<file path="config.mk">
export PLATFORM = asap7
export DESIGN_NAME = sha256_avl_host_flat
export DESIGN_NICKNAME = d
export VERILOG_FILES = /design/src/rtl/sha256_avl_pkg.sv /design/src/rtl/sha256_avl_if.sv /design/src/rtl/sha256_avl_host.sv /design/src/flat_wrapper.sv
export SDC_FILE = /design/constraint.sdc
export NUM_CORES = 1
export LEC_CHECK = 0
export ABC_AREA = 1
export BUFFER_PORTS_ARGS = -buffer_cell BUFx2_ASAP7_75t_R
export CAP_MARGIN = 20
export CORE_ASPECT_RATIO = 1.1
export CORE_MARGIN = 1
export CORE_UTILIZATION = 43
export CORNER = TC
export CTS_BUF_LIST = BUFx8_ASAP7_75t_R BUFx16f_ASAP7_75t_R
export CTS_CLUSTER_DIAMETER = 5
export DETAILED_ROUTE_END_ITERATION = 7
export PLACE_DENSITY = 0.67
export SKIP_LAST_GASP = 1
export SLEW_MARGIN = 30
export SYNTH_ARGS = -nofsm -noshare
export SYNTH_HDL_FRONTEND = slang
export SYNTH_SLANG_ARGS = --single-unit
</file>
<file path="constraint.sdc">
# times in ps, capacitances in fF
create_clock -name CLK -period 350 [get_ports CLK]
set_input_delay 70 -clock CLK [delete_from_list [all_inputs] [get_ports CLK]]
set_output_delay 70 -clock CLK [all_outputs]
set_load 2 [all_outputs]
</file>
<file path="src/rtl/sha256_avl_pkg.sv">
// Shared definitions for the SHA-256 accelerator host:
// register map, host FSM states and the STATUS bit layout.
package sha256_avl_pkg;

  localparam logic [4:0] MSG_BASE    = 5'd0;
  localparam logic [4:0] CHAIN_ADDR  = 5'd16;
  localparam logic [4:0] H_BASE      = 5'd17;
  localparam logic [4:0] START_ADDR  = 5'd25;
  localparam logic [4:0] STATUS_ADDR = 5'd26;

  localparam int DONE_BIT = 0;

  typedef enum logic [2:0] {
    S_LOAD,
    S_CHAIN,
    S_START,
    S_POLL,
    S_PWAIT,
    S_RDDIG,
    S_RWAIT,
    S_OUT
  } state_e;

endpackage

</file>
<file path="src/rtl/sha256_avl_if.sv">
// Word-in / digest-out streams plus the Avalon-MM
// bus toward the accelerator register file.
interface sha256_avl_if;
  import sha256_avl_pkg::*;

  logic         IN_VALID;
  logic         IN_READY;
  logic [31:0]  IN_DATA;
  logic         IN_FIRST;
  logic         DIGEST_VALID;
  logic         DIGEST_READY;
  logic [255:0] DIGEST;
  logic         ERR;
  logic         AVL_READ;
  logic         AVL_WRITE;
  logic [4:0]   AVL_ADDR;
  logic [31:0]  AVL_WRITEDATA;
  logic [31:0]  AVL_READDATA;

  modport master (
    input  IN_VALID, IN_DATA, IN_FIRST,
    input  DIGEST_READY, AVL_READDATA,
    output IN_READY, DIGEST_VALID, DIGEST, ERR,
    output AVL_READ, AVL_WRITE, AVL_ADDR,
    output AVL_WRITEDATA
  );

  modport slave (
    output IN_VALID, IN_DATA, IN_FIRST,
    output DIGEST_READY, AVL_READDATA,
    input  IN_READY, DIGEST_VALID, DIGEST, ERR,
    input  AVL_READ, AVL_WRITE, AVL_ADDR,
    input  AVL_WRITEDATA
  );

endinterface

</file>
<file path="src/rtl/sha256_avl_host.sv">
// Host for the SHA-256 accelerator: loads a block,
// starts it, polls DONE and reads back the digest.
module sha256_avl_host
  import sha256_avl_pkg::*;
#(
  parameter int READ_LATENCY = 1,
  parameter int POLL_LIMIT   = 4096
) (
  input logic          CLK,
  input logic          RESET_N,
  sha256_avl_if.master bus
);

  localparam logic [7:0]  RL = 8'(READ_LATENCY);
  localparam logic [16:0] PL = 17'(POLL_LIMIT);

  state_e        state_q, state_d;
  logic [3:0]    idx_q, idx_d;
  logic [2:0]    k_q, k_d;
  logic [7:0]    lat_q, lat_d;
  logic [15:0]   poll_q, poll_d;
  logic [15:0]   poll_inc;
  logic          first_q, first_d;
  logic          err_q, err_d;
  logic          dv_q, dv_d;
  logic          rdy_q, rdy_d;
  logic          rd_q, rd_d;
  logic          wr_q, wr_d;
  logic [4:0]    addr_q, addr_d;
  logic [31:0]   wdata_q, wdata_d;
  logic [255:0]  dig_q, dig_d;
  logic          hs;
  logic [7:0]    sl;

  assign hs       = rdy_q & bus.IN_VALID;
  assign poll_inc = (poll_q == 16'hFFFF) ? poll_q
                                         : poll_q + 16'd1;
  assign sl       = {3'd7 - k_q, 5'd0};

  always_comb begin
    state_d = state_q;
    idx_d   = idx_q;
    k_d     = k_q;
    lat_d   = lat_q;
    poll_d  = poll_q;
    first_d = first_q;
    err_d   = err_q;
    dv_d    = dv_q;
    rd_d    = 1'b0;
    wr_d    = 1'b0;
    addr_d  = addr_q;
    wdata_d = wdata_q;
    dig_d   = dig_q;
    unique case (state_q)
      S_LOAD: begin
        if (hs) begin
          wr_d    = 1'b1;
          addr_d  = MSG_BASE + {1'b0, idx_q};
          wdata_d = bus.IN_DATA;
          idx_d   = idx_q + 4'd1;
          if (idx_q == 4'd0) begin
            first_d = bus.IN_FIRST;
            err_d   = 1'b0;
          end
          if (idx_q == 4'd15) state_d = S_CHAIN;
        end
      end
      S_CHAIN: begin
        wr_d    = 1'b1;
        addr_d  = CHAIN_ADDR;
        wdata_d = {31'b0, ~first_q};
        state_d = S_START;
      end
      S_START: begin
        wr_d    = 1'b1;
        addr_d  = START_ADDR;
        wdata_d = 32'd1;
        poll_d  = '0;
        state_d = S_POLL;
      end
      S_POLL: begin
        rd_d    = 1'b1;
        addr_d  = STATUS_ADDR;
        lat_d   = '0;
        state_d = S_PWAIT;
      end
      S_PWAIT: begin
        if (lat_q != RL) begin
          lat_d = lat_q + 8'd1;
        end else if (bus.AVL_READDATA[DONE_BIT]) begin
          k_d     = '0;
          state_d = S_RDDIG;
        end else begin
          poll_d = poll_inc;
          // a limit of zero means keep polling forever
          if (PL != 17'd0 && {1'b0, poll_inc} >= PL) begin
            err_d   = 1'b1;
            idx_d   = '0;
            state_d = S_LOAD;
          end else begin
            state_d = S_POLL;
          end
        end
      end
      S_RDDIG: begin
        rd_d    = 1'b1;
        addr_d  = H_BASE + {2'b0, k_q};
        lat_d   = '0;
        state_d = S_RWAIT;
      end
      S_RWAIT: begin
        if (lat_q != RL) begin
          lat_d = lat_q + 8'd1;
        end else begin
          dig_d[sl +: 32] = bus.AVL_READDATA;
          if (k_q == 3'd7) begin
            dv_d    = 1'b1;
            state_d = S_OUT;
          end else begin
            k_d     = k_q + 3'd1;
            state_d = S_RDDIG;
          end
        end
      end
      S_OUT: begin
        if (bus.DIGEST_READY) begin
          dv_d    = 1'b0;
          idx_d   = '0;
          state_d = S_LOAD;
        end
      end
      default: state_d = S_LOAD;
    endcase
    rdy_d = (state_d == S_LOAD);
  end

  always_ff @(posedge CLK or negedge RESET_N) begin
    if (!RESET_N) begin
      state_q <= S_LOAD;
      idx_q   <= '0;
      k_q     <= '0;
      lat_q   <= '0;
      poll_q  <= '0;
      first_q <= 1'b0;
      err_q   <= 1'b0;
      dv_q    <= 1'b0;
      rdy_q   <= 1'b0;
      rd_q    <= 1'b0;
      wr_q    <= 1'b0;
      addr_q  <= '0;
      wdata_q <= '0;
      dig_q   <= '0;
    end else begin
      state_q <= state_d;
      idx_q   <= idx_d;
      k_q     <= k_d;
      lat_q   <= lat_d;
      poll_q  <= poll_d;
      first_q <= first_d;
      err_q   <= err_d;
      dv_q    <= dv_d;
      rdy_q   <= rdy_d;
      rd_q    <= rd_d;
      wr_q    <= wr_d;
      addr_q  <= addr_d;
      wdata_q <= wdata_d;
      dig_q   <= dig_d;
    end
  end

  assign bus.IN_READY      = rdy_q;
  assign bus.DIGEST_VALID  = dv_q;
  assign bus.DIGEST        = dig_q;
  assign bus.ERR           = err_q;
  assign bus.AVL_READ      = rd_q;
  assign bus.AVL_WRITE     = wr_q;
  assign bus.AVL_ADDR      = addr_q;
  assign bus.AVL_WRITEDATA = wdata_q;

endmodule
</file>
<file path="src/flat_wrapper.sv">
// flat-port wrapper written by rule: the top's interface ports become plain ports
module sha256_avl_host_flat import sha256_avl_pkg::*;
#(
  parameter int READ_LATENCY = 1,
  parameter int POLL_LIMIT   = 4096
)
  (CLK, RESET_N, bus_IN_VALID, bus_IN_DATA, bus_IN_FIRST, bus_DIGEST_READY, bus_AVL_READDATA, bus_IN_READY, bus_DIGEST_VALID, bus_DIGEST, bus_ERR, bus_AVL_READ, bus_AVL_WRITE, bus_AVL_ADDR, bus_AVL_WRITEDATA);
  sha256_avl_if bus_i ();
  input logic CLK;
  input logic RESET_N;
  input wire logic [$bits(bus_i.IN_VALID)-1:0] bus_IN_VALID;
  input wire logic [$bits(bus_i.IN_DATA)-1:0] bus_IN_DATA;
  input wire logic [$bits(bus_i.IN_FIRST)-1:0] bus_IN_FIRST;
  input wire logic [$bits(bus_i.DIGEST_READY)-1:0] bus_DIGEST_READY;
  input wire logic [$bits(bus_i.AVL_READDATA)-1:0] bus_AVL_READDATA;
  output wire logic [$bits(bus_i.IN_READY)-1:0] bus_IN_READY;
  output wire logic [$bits(bus_i.DIGEST_VALID)-1:0] bus_DIGEST_VALID;
  output wire logic [$bits(bus_i.DIGEST)-1:0] bus_DIGEST;
  output wire logic [$bits(bus_i.ERR)-1:0] bus_ERR;
  output wire logic [$bits(bus_i.AVL_READ)-1:0] bus_AVL_READ;
  output wire logic [$bits(bus_i.AVL_WRITE)-1:0] bus_AVL_WRITE;
  output wire logic [$bits(bus_i.AVL_ADDR)-1:0] bus_AVL_ADDR;
  output wire logic [$bits(bus_i.AVL_WRITEDATA)-1:0] bus_AVL_WRITEDATA;
  assign bus_i.IN_VALID = bus_IN_VALID;
  assign bus_i.IN_DATA = bus_IN_DATA;
  assign bus_i.IN_FIRST = bus_IN_FIRST;
  assign bus_i.DIGEST_READY = bus_DIGEST_READY;
  assign bus_i.AVL_READDATA = bus_AVL_READDATA;
  assign bus_IN_READY = bus_i.IN_READY;
  assign bus_DIGEST_VALID = bus_i.DIGEST_VALID;
  assign bus_DIGEST = bus_i.DIGEST;
  assign bus_ERR = bus_i.ERR;
  assign bus_AVL_READ = bus_i.AVL_READ;
  assign bus_AVL_WRITE = bus_i.AVL_WRITE;
  assign bus_AVL_ADDR = bus_i.AVL_ADDR;
  assign bus_AVL_WRITEDATA = bus_i.AVL_WRITEDATA;
  sha256_avl_host #(.READ_LATENCY(READ_LATENCY), .POLL_LIMIT(POLL_LIMIT)) u_core (.CLK(CLK), .RESET_N(RESET_N), .bus(bus_i));
endmodule
</file>
<file path="asap7_excerpts/config.mk">
# Some lines of asap7/config.mk
# The design's config.mk overrides what is set with ?=.
export DONT_USE_CELLS          = *x1p*_ASAP7* *xp*_ASAP7*
export DONT_USE_CELLS          += SDF* ICG*
export IO_PLACER_H             ?= M4
export IO_PLACER_V             ?= M5
export PLACE_DENSITY ?= 0.60
export MIN_ROUTING_LAYER       ?= M2
export MIN_CLK_ROUTING_LAYER   ?= M4
export MAX_ROUTING_LAYER       ?= M7
</file>
<file path="asap7_excerpts/tech.lef">
# Some lines of asap7/lef/asap7_tech_1x_201209.lef
LAYER M2
  TYPE ROUTING ;
  DIRECTION HORIZONTAL ;
  WIDTH 0.018 ;
  PITCH 0.045 0.036 ;
END M2
LAYER M3
  TYPE ROUTING ;
  DIRECTION VERTICAL ;
  PITCH 0.036 ;
  WIDTH 0.018 ;
END M3
LAYER M4
  TYPE ROUTING ;
  DIRECTION HORIZONTAL ;
  PITCH 0.048 ;
  WIDTH 0.024 ;
END M4
LAYER M5
  TYPE ROUTING ;
  DIRECTION VERTICAL ;
  PITCH 0.048 ;
  WIDTH 0.024 ;
END M5
LAYER M6
  TYPE ROUTING ;
  DIRECTION HORIZONTAL ;
  PITCH 0.064 ;
  WIDTH 0.032 ;
END M6
LAYER M7
  TYPE ROUTING ;
  DIRECTION VERTICAL ;
  PITCH 0.064 ;
  WIDTH 0.032 ;
  TYPE ROUTING ;
  DIRECTION VERTICAL ;
END M7
# Some lines of asap7/lef/asap7sc7p5t_28_R_1x_220121a.lef
SITE asap7sc7p5t
  CLASS CORE ;
  SIZE 0.054 BY 0.270 ;
END asap7sc7p5t
</file>
<file path="asap7_excerpts/setRC.tcl">
# Some lines of asap7/setRC.tcl
# kohm/um and fF/um, for estimates until the routed wires are extracted.
set_layer_rc -layer M2 -resistance 4.62311E-02 -capacitance 1.84542E-01
set_layer_rc -layer M3 -resistance 3.63251E-02 -capacitance 1.53955E-01
set_layer_rc -layer M4 -resistance 2.03083E-02 -capacitance 1.89434E-01
set_layer_rc -layer M5 -resistance 1.93005E-02 -capacitance 1.71593E-01
set_layer_rc -layer M6 -resistance 1.18619E-02 -capacitance 1.76146E-01
set_layer_rc -layer M7 -resistance 1.25311E-02 -capacitance 1.47030E-01
set_wire_rc -signal -resistance 3.23151E-02 -capacitance 1.73323E-01
set_wire_rc -clock -resistance 5.13971E-02 -capacitance 1.44549E-01
</file>
<file path="asap7_excerpts/cells.lib">
/* Excerpt of the cell library that the flow read, with its values unchanged. Cells: for some kinds
   of gate, the type with the most total area after synthesis (run 1). Some cells of the worst setup
   path after layout (run 1) are included. Delay tables are given for some arcs of that path.
   Further tables are examples, with their first few index points only. All files have the units and
   conditions of the first. Other cells, attributes and tables are omitted. */
/* asap7/lib/NLDM/asap7sc7p5t_AO_RVT_TT_nldm_211120.lib.gz */
library (asap7sc7p5t_AO_RVT_TT_nldm_211120) {
  delay_model : table_lookup;
  capacitive_load_unit (1,ff);
  leakage_power_unit : "1pW";
  time_unit : "1ps";
  voltage_unit : "1V";
  input_threshold_pct_fall : 50;
  input_threshold_pct_rise : 50;
  nom_temperature : 25;
  nom_voltage : 0.7;
  output_threshold_pct_fall : 50;
  output_threshold_pct_rise : 50;
  slew_lower_threshold_pct_fall : 10;
  slew_lower_threshold_pct_rise : 10;
  slew_upper_threshold_pct_fall : 90;
  slew_upper_threshold_pct_rise : 90;
  operating_conditions (PVT_0P7V_25C) {
    process : 1;
    temperature : 25;
    voltage : 0.7;
  }
  power_lut_template (power_template_7x7_x1) {
    variable_1 : input_transition_time;
    variable_2 : total_output_net_capacitance;
  }
  cell (AO21x1_ASAP7_75t_R) {
    area : 0.08748;
    leakage_power () {
      value : 121.333;
    }
    pin (Y) {
      direction : output;
      function : "(A1 * A2) + (B)";
      internal_power () {
        related_pin : "B";
        when : "(!A1 * !A2)";
        rise_power (power_template_7x7_x1) {
          index_1 ("5, 10, 20");
          index_2 ("0.72, 1.44, 2.88");
          values ( \
            "0.101072, 0.105126, 0.108445", \
            "0.096912, 0.100737, 0.104178", \
            "0.092836, 0.0960597, 0.100402" \
          );
        }
      }
    }
    pin (A1) {
      direction : input;
      capacitance : 0.556025;
    }
    pin (A2) {
      direction : input;
      capacitance : 0.57002;
    }
    pin (B) {
      direction : input;
      capacitance : 0.570737;
    }
  }
}
/* asap7/lib/NLDM/asap7sc7p5t_INVBUF_RVT_TT_nldm_220122.lib.gz */
library (asap7sc7p5t_INVBUF_RVT_TT_nldm_211120) {
  lu_table_template (delay_template_7x7_x1) {
    variable_1 : input_net_transition;
    variable_2 : total_output_net_capacitance;
  }
  cell (BUFx3_ASAP7_75t_R) {
    area : 0.08748;
    pin (Y) {
      direction : output;
      function : "A";
      timing () {
        related_pin : "A";
        timing_sense : positive_unate;
        timing_type : combinational;
        cell_fall (delay_template_7x7_x1) {
          index_1 ("5, 10, 20, 40, 80, 160, 320");
          index_2 ("1.44, 2.88, 5.76, 11.52, 23.04, 46.08, 92.16");
          values ( \
            "16.6395, 18.8667, 22.6254, 29.2754, 41.9648, 67.0208, 116.975", \
            "18.3329, 20.5664, 24.3236, 30.9962, 43.6936, 68.7655, 118.733", \
            "22.0225, 24.2364, 27.9728, 34.4761, 47.1618, 72.2073, 122.171", \
            "28.2286, 30.5576, 34.4179, 41.1153, 53.6814, 78.6843, 128.637", \
            "36.802, 39.3076, 43.3931, 50.3196, 63.009, 88.0221, 137.98", \
            "48.5232, 51.374, 55.7983, 62.9923, 75.8811, 100.929, 150.946", \
            "64.3952, 67.6884, 72.6856, 80.5673, 93.6845, 118.575, 168.232" \
          );
        }
      }
    }
    pin (A) {
      direction : input;
      capacitance : 0.62959;
    }
  }
  cell (INVx1_ASAP7_75t_R) {
    area : 0.04374;
    leakage_power () {
      value : 51.1588;
    }
    pin (Y) {
      direction : output;
      function : "!A";
    }
    pin (A) {
      direction : input;
      capacitance : 0.619928;
    }
  }
}
/* asap7/lib/NLDM/asap7sc7p5t_SEQ_RVT_TT_nldm_220123.lib */
library (asap7sc7p5t_SEQ_RVT_TT_nldm_220123) {
  lu_table_template (delay_template_7x7) {
    variable_1 : input_net_transition;
    variable_2 : total_output_net_capacitance;
  }
  power_lut_template (passive_power_template_7x1) {
    variable_1 : input_transition_time;
  }
  cell (DFFASRHQNx1_ASAP7_75t_R) {
    area : 0.37908;
    leakage_power () {
      value : 288.555;
    }
    pin (QN) {
      direction : output;
      function : "IQN";
      timing () {
        related_pin : "CLK";
        timing_sense : non_unate;
        timing_type : rising_edge;
        cell_fall (delay_template_7x7) {
          index_1 ("5, 10, 20, 40, 80, 160, 320");
          index_2 ("0.72, 1.44, 2.88, 5.76, 11.52, 23.04, 46.08");
          values ( \
            "52.3163, 58.133, 67.2161, 80.6453, 102.26, 141.037, 216.121", \
            "54.0278, 59.8579, 68.9454, 82.3745, 103.994, 142.767, 217.848", \
            "57.3852, 63.2169, 72.3062, 85.7377, 107.359, 146.133, 221.215", \
            "63.0432, 68.8819, 77.9739, 91.4094, 113.046, 151.79, 226.828", \
            "71.2421, 77.1001, 86.1947, 99.6339, 121.274, 160.028, 235.072", \
            "82.509, 88.3227, 97.4044, 110.844, 132.466, 171.227, 246.26", \
            "97.6352, 103.419, 112.47, 125.896, 147.549, 186.348, 261.403" \
          );
        }
      }
    }
    pin (CLK) {
      direction : input;
      capacitance : 0.462899;
      internal_power () {
        when : "(!D * !RESETN * !SETN * !QN)";
        rise_power (passive_power_template_7x1) {
          index_1 ("5, 10");
          values ( \
            "0.267014, 0.264108" \
          );
        }
      }
    }
    pin (D) {
      direction : input;
      capacitance : 0.561679;
    }
    pin (RESETN) {
      direction : input;
      capacitance : 0.73979;
    }
    pin (SETN) {
      direction : input;
      capacitance : 1.07945;
    }
    ff (IQN,IQNN) {
      clear : "!SETN";
      clocked_on : "CLK";
      next_state : "!D";
      preset : "!RESETN";
    }
  }
}
/* asap7/lib/NLDM/asap7sc7p5t_SIMPLE_RVT_TT_nldm_211120.lib.gz */
library (asap7sc7p5t_SIMPLE_RVT_TT_nldm_211120) {
  cell (NOR2x1_ASAP7_75t_R) {
    area : 0.08748;
    leakage_power () {
      value : 82.0628;
    }
    pin (Y) {
      direction : output;
      function : "(!A * !B)";
    }
    pin (A) {
      direction : input;
      capacitance : 1.00136;
    }
    pin (B) {
      direction : input;
      capacitance : 1.01718;
    }
  }
}
</file>
# Yosys cells after proc, flatten, opt, wreduce, memory -nomap -nowiden
# Index checks and enable logic that the tools add are counted.
# word_totals
ff_bits,333
wordCells,117
in_bits,69
# op_classes
shift,2
n_mux,44
order_cmp,1
eq_ne,22
n_reduce_logical,24
add_sub_neg,7
n_bitwise,3
# op_table
cell,count
$bwmux 256,1
$shift 32x10->256 const A,1
$shiftx 32x10->256,1
$pmux 32 s3,1
$mux 16,3
$mux 32,1
$pmux 16 s2,1
$mux 3,10
$pmux 5 s5,1
$pmux 3 s8,1
$mux 4,5
$add 16x1->16 const B,1
$eq 16x16->1 const B,1
$ge 16x13->1 const B,1
$pmux 8 s2,1
$eq 3x3->1 const B,5
$ne 2x2->1 const B,6
$pmux 4 s3,1
$reduce_and 6->1,2
$mux 1,10
$ne 2x1->1 const B,5
$neg 8->10,1
$reduce_bool 2->1,5
$add 8x1->8 const B,1
24 further kinds,37

# Logic depth before layout (Yosys ltp)
# Gate-level depths: netlist (run 1).
# depth
word_depth,8
ltp_mapped,12

# Worst setup path after synthesis (run 1)
# OpenSTA, ideal clock, no wires.
# synth_path
path_type,register -> register
from,register u_core.poll_q[1]
to,register u_core.idx_q[2]
path_stages_with_launch,11
arrival_ps,302.3
period_less_slack_ps,330.9
setup_slack_ps,19.1
n_path_buf,0
required_ps,321.4
cell_sequence,DFFASRHQNx1 -> NOR2x1 -> NAND2x2 -> NOR2x1 -> NAND3x1 -> NOR2x1 -> OAI21x1 -> NOR2x1 -> AOI21x1 -> NAND2x1 -> OAI21x1
# synth_between
elab_chain_cells,5
# synth_rtl
element,line_no,rtl
from (decl),sha256_avl_host.sv:21,"logic [15:0] poll_q, poll_d;"
from (signal assigned),sha256_avl_host.sv:158,poll_q <= poll_d;
$add 16x1->16 or $eq 16x16->1 (tied branches),"sha256_avl_host.sv:37, sha256_avl_host.sv:36",
$mux 16 *,sha256_avl_host.sv:36,assign poll_inc = (poll_q == 16'hFFFF) ? poll_q
$ge 16x13->1 *,sha256_avl_host.sv:96,"if (PL != 17'd0 && {1'b0, poll_inc} >= PL) begin"
$ne 2x1->1 (no line) *,--,
$reduce_and 6->1 (no line) *,--,
to (signal assigned),sha256_avl_host.sv:155,idx_q <= idx_d;
to (decl),sha256_avl_host.sv:18,"logic [3:0] idx_q, idx_d;"
# Mark *: on every way between the ends. The rest lies on a longest branch, timed or not.
# A chain may end at the register's enable or synchronous reset.

# Worst setup path in the final report (run 1)
# layout_path
from,register u_core.state_q[0]
to,register u_core.dig_q[65] (netlist: u_core.bus.DIGEST[65])
# layout_between
elab_chain_cells,2
# layout_rtl
element,line_no,rtl
from (decl),sha256_avl_host.sv:17,"state_e state_q, state_d;"
from (signal assigned),sha256_avl_host.sv:154,state_q <= state_d;
$eq 3x3->1,sha256_avl_host.sv:54,unique case (state_q)
$reduce_and 2->1 (no line),--,
to (signal assigned),sha256_avl_host.sv:167,dig_q <= dig_d;
to (decl),sha256_avl_host.sv:31,"logic [255:0] dig_q, dig_d;"
# Every way passes these cells.

# Use of the excerpt's cells after synthesis (run 1)
# synth_cells_by_type
cell_type,count,total_area_um2
DFFASRHQNx1,333,126.234
AO21x1,200,17.496
NOR2x1,194,16.971
INVx1,360,15.746
BUFx3,14,1.225
types not in the excerpt (30),408,42.180
total,1509,219.852

# Worst setup path after layout (run 1), arc by arc
# Extracted parasitics: loads include the wires, and delays are computed at the effective capacitance, not at the whole load.
# layout_launch
path_type,register -> register
launch_clk_at_ps,93.6
# layout_path_arcs
cell_type,arc,edges,wire_delay_in_ps,input_transition_ps,fanout,load_fF,cell_delay_ps
DFFASRHQNx1,CLK to QN,rise to fall,0.0,12.2,7,5.57,81.8
AND2x4,A to Y,fall to fall,0.7,57.2,5,3.85,36.4
INVx2,A to Y,fall to rise,0.6,13.4,2,2.81,12.2
NOR2x2,B to Y,rise to fall,0.2,15.7,4,4.51,15.9
BUFx3,A to Y,fall to fall,0.8,23.0,1,2.10,23.9
NAND2x2,B to Y,fall to rise,0.2,9.9,7,9.31,26.0
NOR2x2,B to Y,rise to fall,0.5,55.8,12,13.84,43.2
BUFx6f,A to Y,fall to fall,5.1,66.9,12,11.23,37.9
NOR2x1,B to Y,fall to rise,2.9,22.7,1,0.88,13.6
AO21x1,B to Y,rise to rise,0.1,15.8,1,1.02,18.5
# layout_path_end
arrival_ps,414.2
required_ps,420.1
setup_slack_ps,5.9

==> results of run 1 <==
==> repair_timing <==
| item | CTS | global route |
|---|---|---|
| gates cloned | 0 | 1 |
| setup endpoints to repair | 31 | 35 |
| gates resized for setup | 1 | 17 |
| hold buffers | 33 | 1 |
| setup buffers | 1 | 9 |
| pin swaps | 0 | 8 |
| endpoints found under the hold margin | 50 | 1 |
==> kinds of logic after synthesis <==
kind of cell           share of synthesized area
AO/OA/AOI/OAI                              0.170
XOR/XNOR                                0.000729
buffers and inverters                      0.100
flip-flops                                 0.574
other                                   0.000199
AND/OR/NAND/NOR                            0.155
==> worst register-to-register path: stages (launching register included) <==
cell         delay [ps]
DFFASRHQNx1          82
AND2x4               37
INVx2                13
NOR2x2               16
BUFx3                25
NAND2x2              26
NOR2x2               44
BUFx6f               43
NOR2x1               16
AO21x1               19
==> routing by layer <==
metal	part of all wire	vias to the layer above	global-route usage	wire length [um]
M7	0.0014	-	0	8
M6	0	2	0	0
M5	0.049	2	0.0348	286
M4	0.12	262	0.0368	719
M3	0.49	1320	0.228	2860
M2	0.34	9347	0.261	2020
M1	-	5911	-	-
==> power by group <==
part           total, mW  internal [mW]  switching [mW]
Sequential          1.02          0.936          0.0849
Clock               1.41          0.856           0.554
Combinational      0.848          0.352           0.496
Total               3.28           2.14            1.13
==> stage by stage <==
stage	util	setup TNS, ps	cells
2_1_floorplan	-	0	1841
3_3_place_gp	0.527	0	2363
3_5_place_dp	0.527	0	2363
4_1_cts	0.566	0	2472
5_1_grt	0.570	-15.3	2483
6_report	0.570	0	2483
==> worst max path at each step <==
stage	endpoint	slack [ps]
2_1_floorplan	u_core.idx_q[2]	19
5_1_grt	u_core.bus.DIGEST[137]	-3
4_1_cts	u_core.bus.DIGEST[151]	8
3_5_place_dp	u_core.bus.DIGEST[20]	1
3_3_place_gp	u_core.bus.IN_READY	8
6_report	u_core.bus.DIGEST[65]	6
==> cell type report <==
cell class,count,area share
repair buffers,459,0.125
well taps,174,0.0176
flip-flops and latches,333,0.439
clock inverters,29,0.0127
multi-input cells,739,0.251
inverters,370,0.0568
tie cells,333,0.0506
clock buffers,46,0.0472
==> registers in the layout (all words and copies together), names as in the netlist, 3 cells and up <==
name	count
u_core.bus.AVL_ADDR	5
u_core.bus.AVL_WRITEDATA	32
u_core.bus.DIGEST	256
u_core.idx_q	4
u_core.k_q	3
u_core.lat_q	8
u_core.poll_q	16
u_core.state_q	3
==> synthesized netlist by cell type, types with 4 or more instances <==
master       instances
NAND2x2              4
OAI21x1             17
NAND2x1             43
NOR2x1             194
AOI21x1             13
OA21x2              24
BUFx2               47
AND3x1              91
OR3x1                9
AND4x1               4
AO21x1             200
DFFASRHQNx1        333
NOR2x2               5
AO22x1              76
INVx1              360
AO21x2              20
AO32x1              10
AND2x2              13
BUFx3               14
INVx2               10
==> layout by cell type (no fill, tap or decap), drive strengths merged <==
cell / count
AND2: 14
AND3: 92
AND4: 4
AO21: 220
AO22: 76
AO221: 2
AO32: 10
AOI21: 13
AOI211: 1
BUF: 505
CKINVDC: 5
DFFASRHQN: 333
INV: 394
NAND2: 47
NAND3: 3
NOR2: 199
NOR3: 3
OA21: 24
OA211: 1
OAI21: 17
OAI22: 1
OR3: 9
OR4: 1
OR5: 1
TIEHI: 333
XOR2: 1
==> results.json, run 1 <==
{
  "status": "finished clean",
  "r2r-end": "u_core.bus.DIGEST[65]",
  "antenna_left": 0,
  "ir_drop_v": 0.00658,
  "grt_pass1_vias": 14800,
  "ys_async_sr_fraction": 1.00,
  "die_h_um": 25.7,
  "power-per-cell-area_nw_per_um2": 11400,
  "rows": 87,
  "n_fill_cell": 2648,
  "die_w_um": 23.6,
  "hold-worst-slack_ps": 5.10,
  "dp_slack_ps": 1.16,
  "placed_area_um2": 266,
  "synth_seq_cells": 333,
  "crit_type": "reg -> reg",
  "cpPeakStageDelay_ps": 82,
  "start_util": 0.435,
  "fin_area_um2": 288,
  "setup_viol": 0,
  "yosysWarnings": 1,
  "end_kind": "flop",
  "tritoncts": "built",
  "drive_gt1_frac": 0.271,
  "vias": 16800,
  "finalCritPeriodShare": 0.983,
  "cp_max_fo": 12,
  "cpMostUsedCell": "NOR2x2",
  "r2r.worst_path.cells": 9,
  "relSlewSlack": 0.120,
  "nets": 2347,
  "grt_max_degree": 98,
  "synth_area_leaders": "DFFASRHQNx1, AO21x1, NOR2x1",
  "gp_congestion": 0.580,
  "dp_hpwl_um": 4280,
  "syn_avg_cell_area_um2": 0.146,
  "via_per_inst": 6.78,
  "cap_viol_max_count": 0,
  "antenna_cells": 0,
  "path_cells": "AND2x4, INVx2, NOR2x2, BUFx3, NAND2x2, NOR2x2, BUFx6f, NOR2x1, AO21x1",
  "synth_top_area_frac": 0.574,
  "regArea_um2": 126,
  "hold_viol": 0,
  "cts_root_buffer": "BUFx8",
  "fin_crit_ps": 344,
  "worst-path-stages": 9,
  "grt_overflow": 0,
  "path_clk_slew_ps": 13,
  "clk_path_buf_depth": 3,
  "grt_pass1_wl_um": 8650,
  "crit_buf_inv": 3,
  "synth.distinct_cells": 35,
  "area_growth_syn_to_layout_pct": 30.9,
  "drc": 0,
  "port_buffers": 366,
  "slew_violations": 0,
  "power.leakage_nw": 229,
  "clock.fmax_mhz": 2910,
  "multi_input_area_um2": 72.3,
  "r2r_setup_slack_ps": 6,
  "r2r_start": "u_core.state_q[0]",
  "wire_per_inst_um": 2.37,
  "gr-usage-all-layers": 0.114,
  "core_area_um2": 505,
  "cpLargestDelayFamily": "simple AND/OR/NAND/NOR gates",
  "routed_wl_um": 5890,
  "synth_cells": 1509,
  "fin_worst_skew_ps": 8.91,
  "drt_first_iter_violations": 402,
  "ys.flop_type": "DFFASRHQNx1",
  "dieArea_um2": 606,
  "required_ps": 420,
  "cp_slowest_cell": "DFFASRHQNx1",
  "ios": 367,
  "cts_htree_levels": 2,
  "ys_seq_area_frac": 0.574,
  "cts_inserted_buffers": 42,
  "hp-class": "in -> async",
  "setup_ws_ps": 5.85,
  "dr.pass1.iters": 4,
  "power_mw": 3.28,
  "start_kind": "flop",
  "yosysTopAreaCell": "DFFASRHQNx1",
  "synth_area_um2": 220,
  "clock_latency_ps": 95,
  "rsz0062_at_grt": "true",
  "clock_sinks": 333,
  "worstMarginPinSlew_ps": 282,
  "arrival_ps": 414,
  "startpoint": "u_core.state_q[0]"
}
Power figures use the tool's default switching activity.
==> run 2: changes to the inputs <==
Settings changed: ABC_AREA 1 to not set, CORE_ASPECT_RATIO 1.1 to 0.9, CTS_BUF_LIST BUFx8_ASAP7_75t_R BUFx16f_ASAP7_75t_R to BUFx16f_ASAP7_75t_R, PLACE_DENSITY 0.67 to 0.66.
==> run 2 against run 1 <==
  * Worst setup slack improved by 5.0 ps
  * Cell area fell by 1.1%
  * Fmax rose by 1.5%
==> results.json, run 2 <==
{
  "status": "finished clean",
  "antenna_left": 0,
  "clk_path_buf_depth": 3,
  "grt_pass1_vias": 14700,
  "port_buffers": 366,
  "start_util": 0.435,
  "cp_max_fo": 34,
  "multi_input_area_um2": 72.2,
  "arrival_ps": 395,
  "nets": 2272,
  "p_comb_frac": 0.091,
  "cts_htree_levels": 2,
  "p_int_mw": 1.79,
  "ys_seq_area_frac": 0.569,
  "synth_cells": 1488,
  "tritoncts": "built",
  "switching_share": 0.310,
  "fin_worst_skew_ps": 8.48,
  "ys_async_sr_fraction": 1.00,
  "area_growth_syn_to_layout_pct": 28.2,
  "synth_most_common_cell": "DFFASRHQNx1",
  "regArea_um2": 126,
  "ys.flop_type": "DFFASRHQNx1",
  "r2r_setup_slack_ps": 11,
  "synth_area_um2": 222,
  "cts_root_buffer": "BUFx16f",
  "finalCritPeriodShare": 0.969,
  "r2r-end": "u_core.bus.DIGEST[112]",
  "rsz0062_at_grt": "false",
  "crit_type": "reg -> reg",
  "hold-worst-slack_ps": 11.3,
  "synth_area_leaders": "DFFASRHQNx1, OA21x2, NAND2x1",
  "yosysWarnings": 1,
  "final_common_cell": "BUFx2",
  "fin_crit_ps": 339,
  "synth_seq_cells": 333,
  "die_h_um": 23.6,
  "synth.distinct_cells": 36,
  "drc": 0,
  "synth_top_area_frac": 0.569,
  "gp_congestion": 0.575,
  "dp_hpwl_um": 3950,
  "vias": 16000,
  "cts_inserted_buffers": 47,
  "cap_viol_max_count": 0,
  "die_w_um": 26.0,
  "hp-class": "in -> async",
  "antenna_cells": 0,
  "slew_violations": 0,
  "drive_gt1_frac": 0.312,
  "clock.fmax_mhz": 2950,
  "drt_first_iter_violations": 357,
  "start_kind": "flop",
  "path_clk_slew_ps": 11,
  "wire_per_inst_um": 2.30,
  "grt_pass1_wl_um": 8380,
  "core_area_um2": 510,
  "dr.pass1.iters": 4,
  "hold_viol": 0,
  "via_per_inst": 6.66,
  "r2r_start": "u_core.lat_q[4]",
  "dieArea_um2": 611,
  "worstMarginPinSlew_ps": 237,
  "clock_sinks": 333,
  "gr-usage-all-layers": 0.107,
  "routed_wl_um": 5510,
  "largest_reg_flops": 256,
  "n_fill_cell": 2668,
  "required_ps": 406,
  "clock_latency_ps": 79,
  "grt_overflow": 0,
  "rows": 79,
  "syn_avg_cell_area_um2": 0.149,
  "end_kind": "flop",
  "r2r.worst_path.cells": 6,
  "final_cell_mix": "BUFx2, DFFASRHQNx1, TIEHIx1, INVx1, NAND2x1",
  "fin_tns_setup_ps": 0,
  "setup_viol": 0,
  "ir_drop_v": 0.00347,
  "relSlewSlack": 0.258,
  "p_switching_mw": 0.804,
  "grt_max_degree": 96,
  "ios": 367,
  "netlist_top_cells_count": "DFFASRHQNx1, INVx1, NAND2x1",
  "yosysTopAreaCell": "DFFASRHQNx1",
  "clkPwrFrac": 0.622,
  "power-per-cell-area_nw_per_um2": 9120,
  "power.leakage_nw": 234,
  "postCtsSetupBuffers": 0,
  "p_seq_frac": 0.287
}
## run 2: changes by cell type in the layout (fill, tap and decap cells not counted), moves of 10 or more
cell / change
NOR2x1: -73
AO21x2: -20
AO21x1: -82
AND3x1: -72
AO22x1: -44
OR5x1: +10
OA21x2: +144
OR4x1: +16
NOR2x2: -17
BUFx2: -33
INVx1: -34
OR3x1: +10
NAND2x1: +138
## run 2: kinds of logic after synthesis
family	after synthesis	share of synthesized area
other	1	0.000197
flip-flops	333	0.569
AO/OA/AOI/OAI	353	0.163
AND/OR/NAND/NOR	390	0.158
buffers and inverters	406	0.106
XOR/XNOR	5	0.00361
## run 2: what timing repair did
| item | in CTS | in global routing |
|---|---|---|
| resized for setup | 0 | 2 |
| setup endpoints to repair | 0 | 16 |
| endpoints found under the hold margin | 21 | 0 |
| hold buffers | 1 | 0 |
## run 2: power by group through the flow
| stage | sequential (mW) | clock, mW | combinational, mW |
|---|---|---|---|
| 4_1_cts | 0.744 | 1.63 | 0.238 |
| 3_3_place_gp | 0.757 | 0 | 0.235 |
| 6_report | 0.744 | 1.62 | 0.237 |
| 3_5_place_dp | 0.757 | 0 | 0.237 |
| 2_1_floorplan | 0.754 | 0 | 0.139 |
| 5_1_grt | 0.746 | 1.68 | 0.251 |
## run 2: critical path, stage by stage, from the launching register on
cell         delay (ps)
DFFASRHQNx1          74
NAND2x1              13
OR5x1                62
OR5x1                62
BUFx4f               49
NAND2x1              24
OA21x2               25
## run 2: worst max path at each step
stage                             endpoint             from  depth (start not counted)
floorplan           u_core.bus.DIGEST[100]  u_core.lat_q[3]                          8
global placement    u_core.bus.DIGEST[115]  u_core.lat_q[5]                          6
detailed placement  u_core.bus.DIGEST[112]  u_core.lat_q[4]                          6
CTS                 u_core.bus.DIGEST[112]  u_core.lat_q[4]                          6
global route        u_core.bus.DIGEST[112]  u_core.lat_q[4]                          6
finish              u_core.bus.DIGEST[112]  u_core.lat_q[4]                          6
## run 2: per-layer routing
layer | share of wire | vias up | routed length [um] | global-route usage
M6 | 0 | 0 | 0 | 0
M7 | 0 | - | 0 | 0
M5 | 0.045 | 0 | 248 | 0.0264
M2 | 0.37 | 8786 | 2020 | 0.258
M3 | 0.46 | 1190 | 2540 | 0.207
M4 | 0.13 | 269 | 692 | 0.0405
M1 | - | 5737 | - | -
## run 2: final cells by class
cell class,count,area share
Clock buffer,47,0.0530
Sequential cell,333,0.443
Clock inverter,40,0.0213
Tap cell,158,0.0162
Tie cell,333,0.0512
Timing Repair Buffer,413,0.111
Multi-Input combinational cell,748,0.254
Inverter,327,0.0503
## run 2: per-stage QoR
stage	instance area [um2]	instances	util	setup slack [ps]	power (mW)
after global routing	285	2399	0.558	1.56	2.67
after floorplan	237	1820	-	36.0	0.892
after detailed placement	263	2311	0.516	8.72	0.994
after CTS	285	2399	0.558	1.30	2.61
after global placement	263	2311	0.516	15.6	0.992
final	285	2399	0.558	10.8	2.60
==> run 3: changes to the inputs <==
Settings changed: ABC_AREA set to 1, PLACE_DENSITY 0.66 to 0.67.
==> run 3 against run 2 <==
  * Hold slack got worse by 4.5 ps
  * Critical path type unchanged
  * Final cell count grew 1.8%
  * Critical path depth grew 3
  * Die area fell by 0.90%
  * First-iteration DRC count fell by 6.7%
  * Flip-flop and latch count did not move
  * Clock skew up 1.3 ps
  * The flow now finishes with violations (negative setup slack)
  * Highest routed layer unchanged
==> results.json, run 3 (synthesis results as in run 1) <==
{
  "status": "finished, violations left",
  "violations": "negative setup slack",
  "antenna_left": 0,
  "dp_slack_ps": 7.00,
  "clock.fmax_mhz": 2840,
  "gp_congestion": 0.589,
  "area_growth_syn_to_layout_pct": 30.6,
  "path_clk_slew_ps": 11,
  "r2r_setup_slack_ps": -2,
  "die_w_um": 25.8,
  "clock_sinks": 333,
  "grt_pass1_wl_um": 8580,
  "cts_inserted_buffers": 48,
  "hold_viol": 0,
  "finalCritPeriodShare": 1.01,
  "drive_gt1_frac": 0.257,
  "wire_per_inst_um": 2.36,
  "dieArea_um2": 606,
  "rows": 79,
  "relSlewSlack": 0.569,
  "end_kind": "flop",
  "port_buffers": 366,
  "power.leakage_nw": 228,
  "setup_viol": 5,
  "clk_path_buf_depth": 3,
  "cp_max_fo": 39,
  "p_switching_mw": 1.20,
  "ir_drop_v": 0.00502,
  "cts_htree_levels": 2,
  "arrival_ps": 407,
  "p_seq_frac": 0.294,
  "via_per_inst": 6.75,
  "final_common_cell": "BUFx2",
  "dr.pass1.iters": 5,
  "core_area_um2": 507,
  "gr-usage-all-layers": 0.112,
  "required_ps": 405,
  "antenna_cells": 0,
  "cts_root_buffer": "BUFx16f",
  "cap_viol_max_count": 0,
  "switching_share": 0.345,
  "clkPwrFrac": 0.471,
  "p_comb_frac": 0.235,
  "crit_type": "reg -> reg",
  "grt_pass1_vias": 15000,
  "start_util": 0.434,
  "dp_hpwl_um": 4240,
  "hp-class": "in -> async",
  "fin_crit_ps": 352,
  "grt_max_degree": 108,
  "fin_worst_skew_ps": 9.80,
  "drc": 0,
  "drt_first_iter_violations": 333,
  "power-per-cell-area_nw_per_um2": 12100,
  "largest_reg_flops": 256,
  "ios": 367,
  "p_int_mw": 2.28,
  "vias": 16500,
  "nets": 2314,
  "routed_wl_um": 5770,
  "setup_ws_ps": -2.00,
  "fin_tns_setup_ps": -6.88,
  "clock_latency_ps": 80,
  "die_h_um": 23.5,
  "grt_overflow": 0,
  "slew_violations": 0,
  "start_kind": "flop",
  "worstMarginPinSlew_ps": 138,
  "final_cell_mix": "BUFx2, INVx1, DFFASRHQNx1, TIEHIx1, AO21x1",
  "tritoncts": "built"
}
==> run 3: worst paths after layout <==
kind,end,depth (start not counted),from
worst min register to register,u_core.bus.ERR,1,u_core.bus.ERR
max in group asynchronous,u_core.poll_q[11],4,RESET_N
min in group CLK,u_core.first_q,2,bus_IN_FIRST
worst min-delay path,u_core.bus.DIGEST[21],2,RESET_N
worst max-delay path,u_core.bus.DIGEST[58],9,u_core.state_q[1]
worst max register to register,u_core.bus.DIGEST[58],9,u_core.state_q[1]
==> run 3: power groups by stage <==
| stage | logic, mW | registers [mW] | clock network [mW] |
|---|---|---|---|
| final | 0.819 | 1.03 | 1.64 |
| after global routing | 0.862 | 1.03 | 1.70 |
| after CTS | 0.820 | 1.03 | 1.65 |
| after detailed placement | 0.814 | 1.04 | 0 |
| after global placement | 0.809 | 1.04 | 0 |
| after floorplan | 0.555 | 1.03 | 0 |
==> run 3: final cells by class <==
cell class	count	area (um2)
Fill cell	2666	220
Sequential cell	333	126
Multi-Input combinational cell	739	71.5
Timing Repair Buffer	420	32.7
Inverter	370	16.3
Clock buffer	49	15.7
Tie cell	333	14.6
Clock inverter	41	5.48
Tap cell	158	4.61
==> run 3: worst max-delay path, stage by stage (launching register included) <==
cell and delay (ps):
DFFASRHQNx1 74, NOR2x2 28, AND2x4 28, INVx2 12
NOR2x2 22, NAND2x2 38, NOR2x2 19, BUFx6f 28
NOR2x1 22, AO21x1 20
==> run 3: through the flow <==
| stage | cells | util | instance area, um2 | power [mW] | hold WS (ps) |
|---|---|---|---|---|---|
| final | 2443 | 0.567 | 287 | 3.49 | 6.82 |
| after global routing | 2443 | 0.567 | 287 | 3.60 | 0.775 |
| after CTS | 2437 | 0.565 | 286 | 3.50 | 1.82 |
| after detailed placement | 2346 | 0.523 | 265 | 1.85 | 59.4 |
| after global placement | 2346 | 0.523 | 265 | 1.85 | 58.8 |
| after floorplan | 1841 | - | 234 | 1.58 | 48.8 |
==> run 3: what timing repair did <==
action,CTS,global route
setup buffers,1,4
hold buffers,0,1
pin swaps,0,2
endpoints found under the setup margin,1,33
endpoints found under the hold margin,0,24
resized for setup,0,1
==> run 3: metal layers <==
layer,vias to the layer above,track usage,wire length [um]
M7,-,0,0
M6,0,0,0
M5,0,0.0317,255
M4,284,0.0405,789
M3,1323,0.225,2750
M2,9026,0.257,1980
M1,5854,-,-
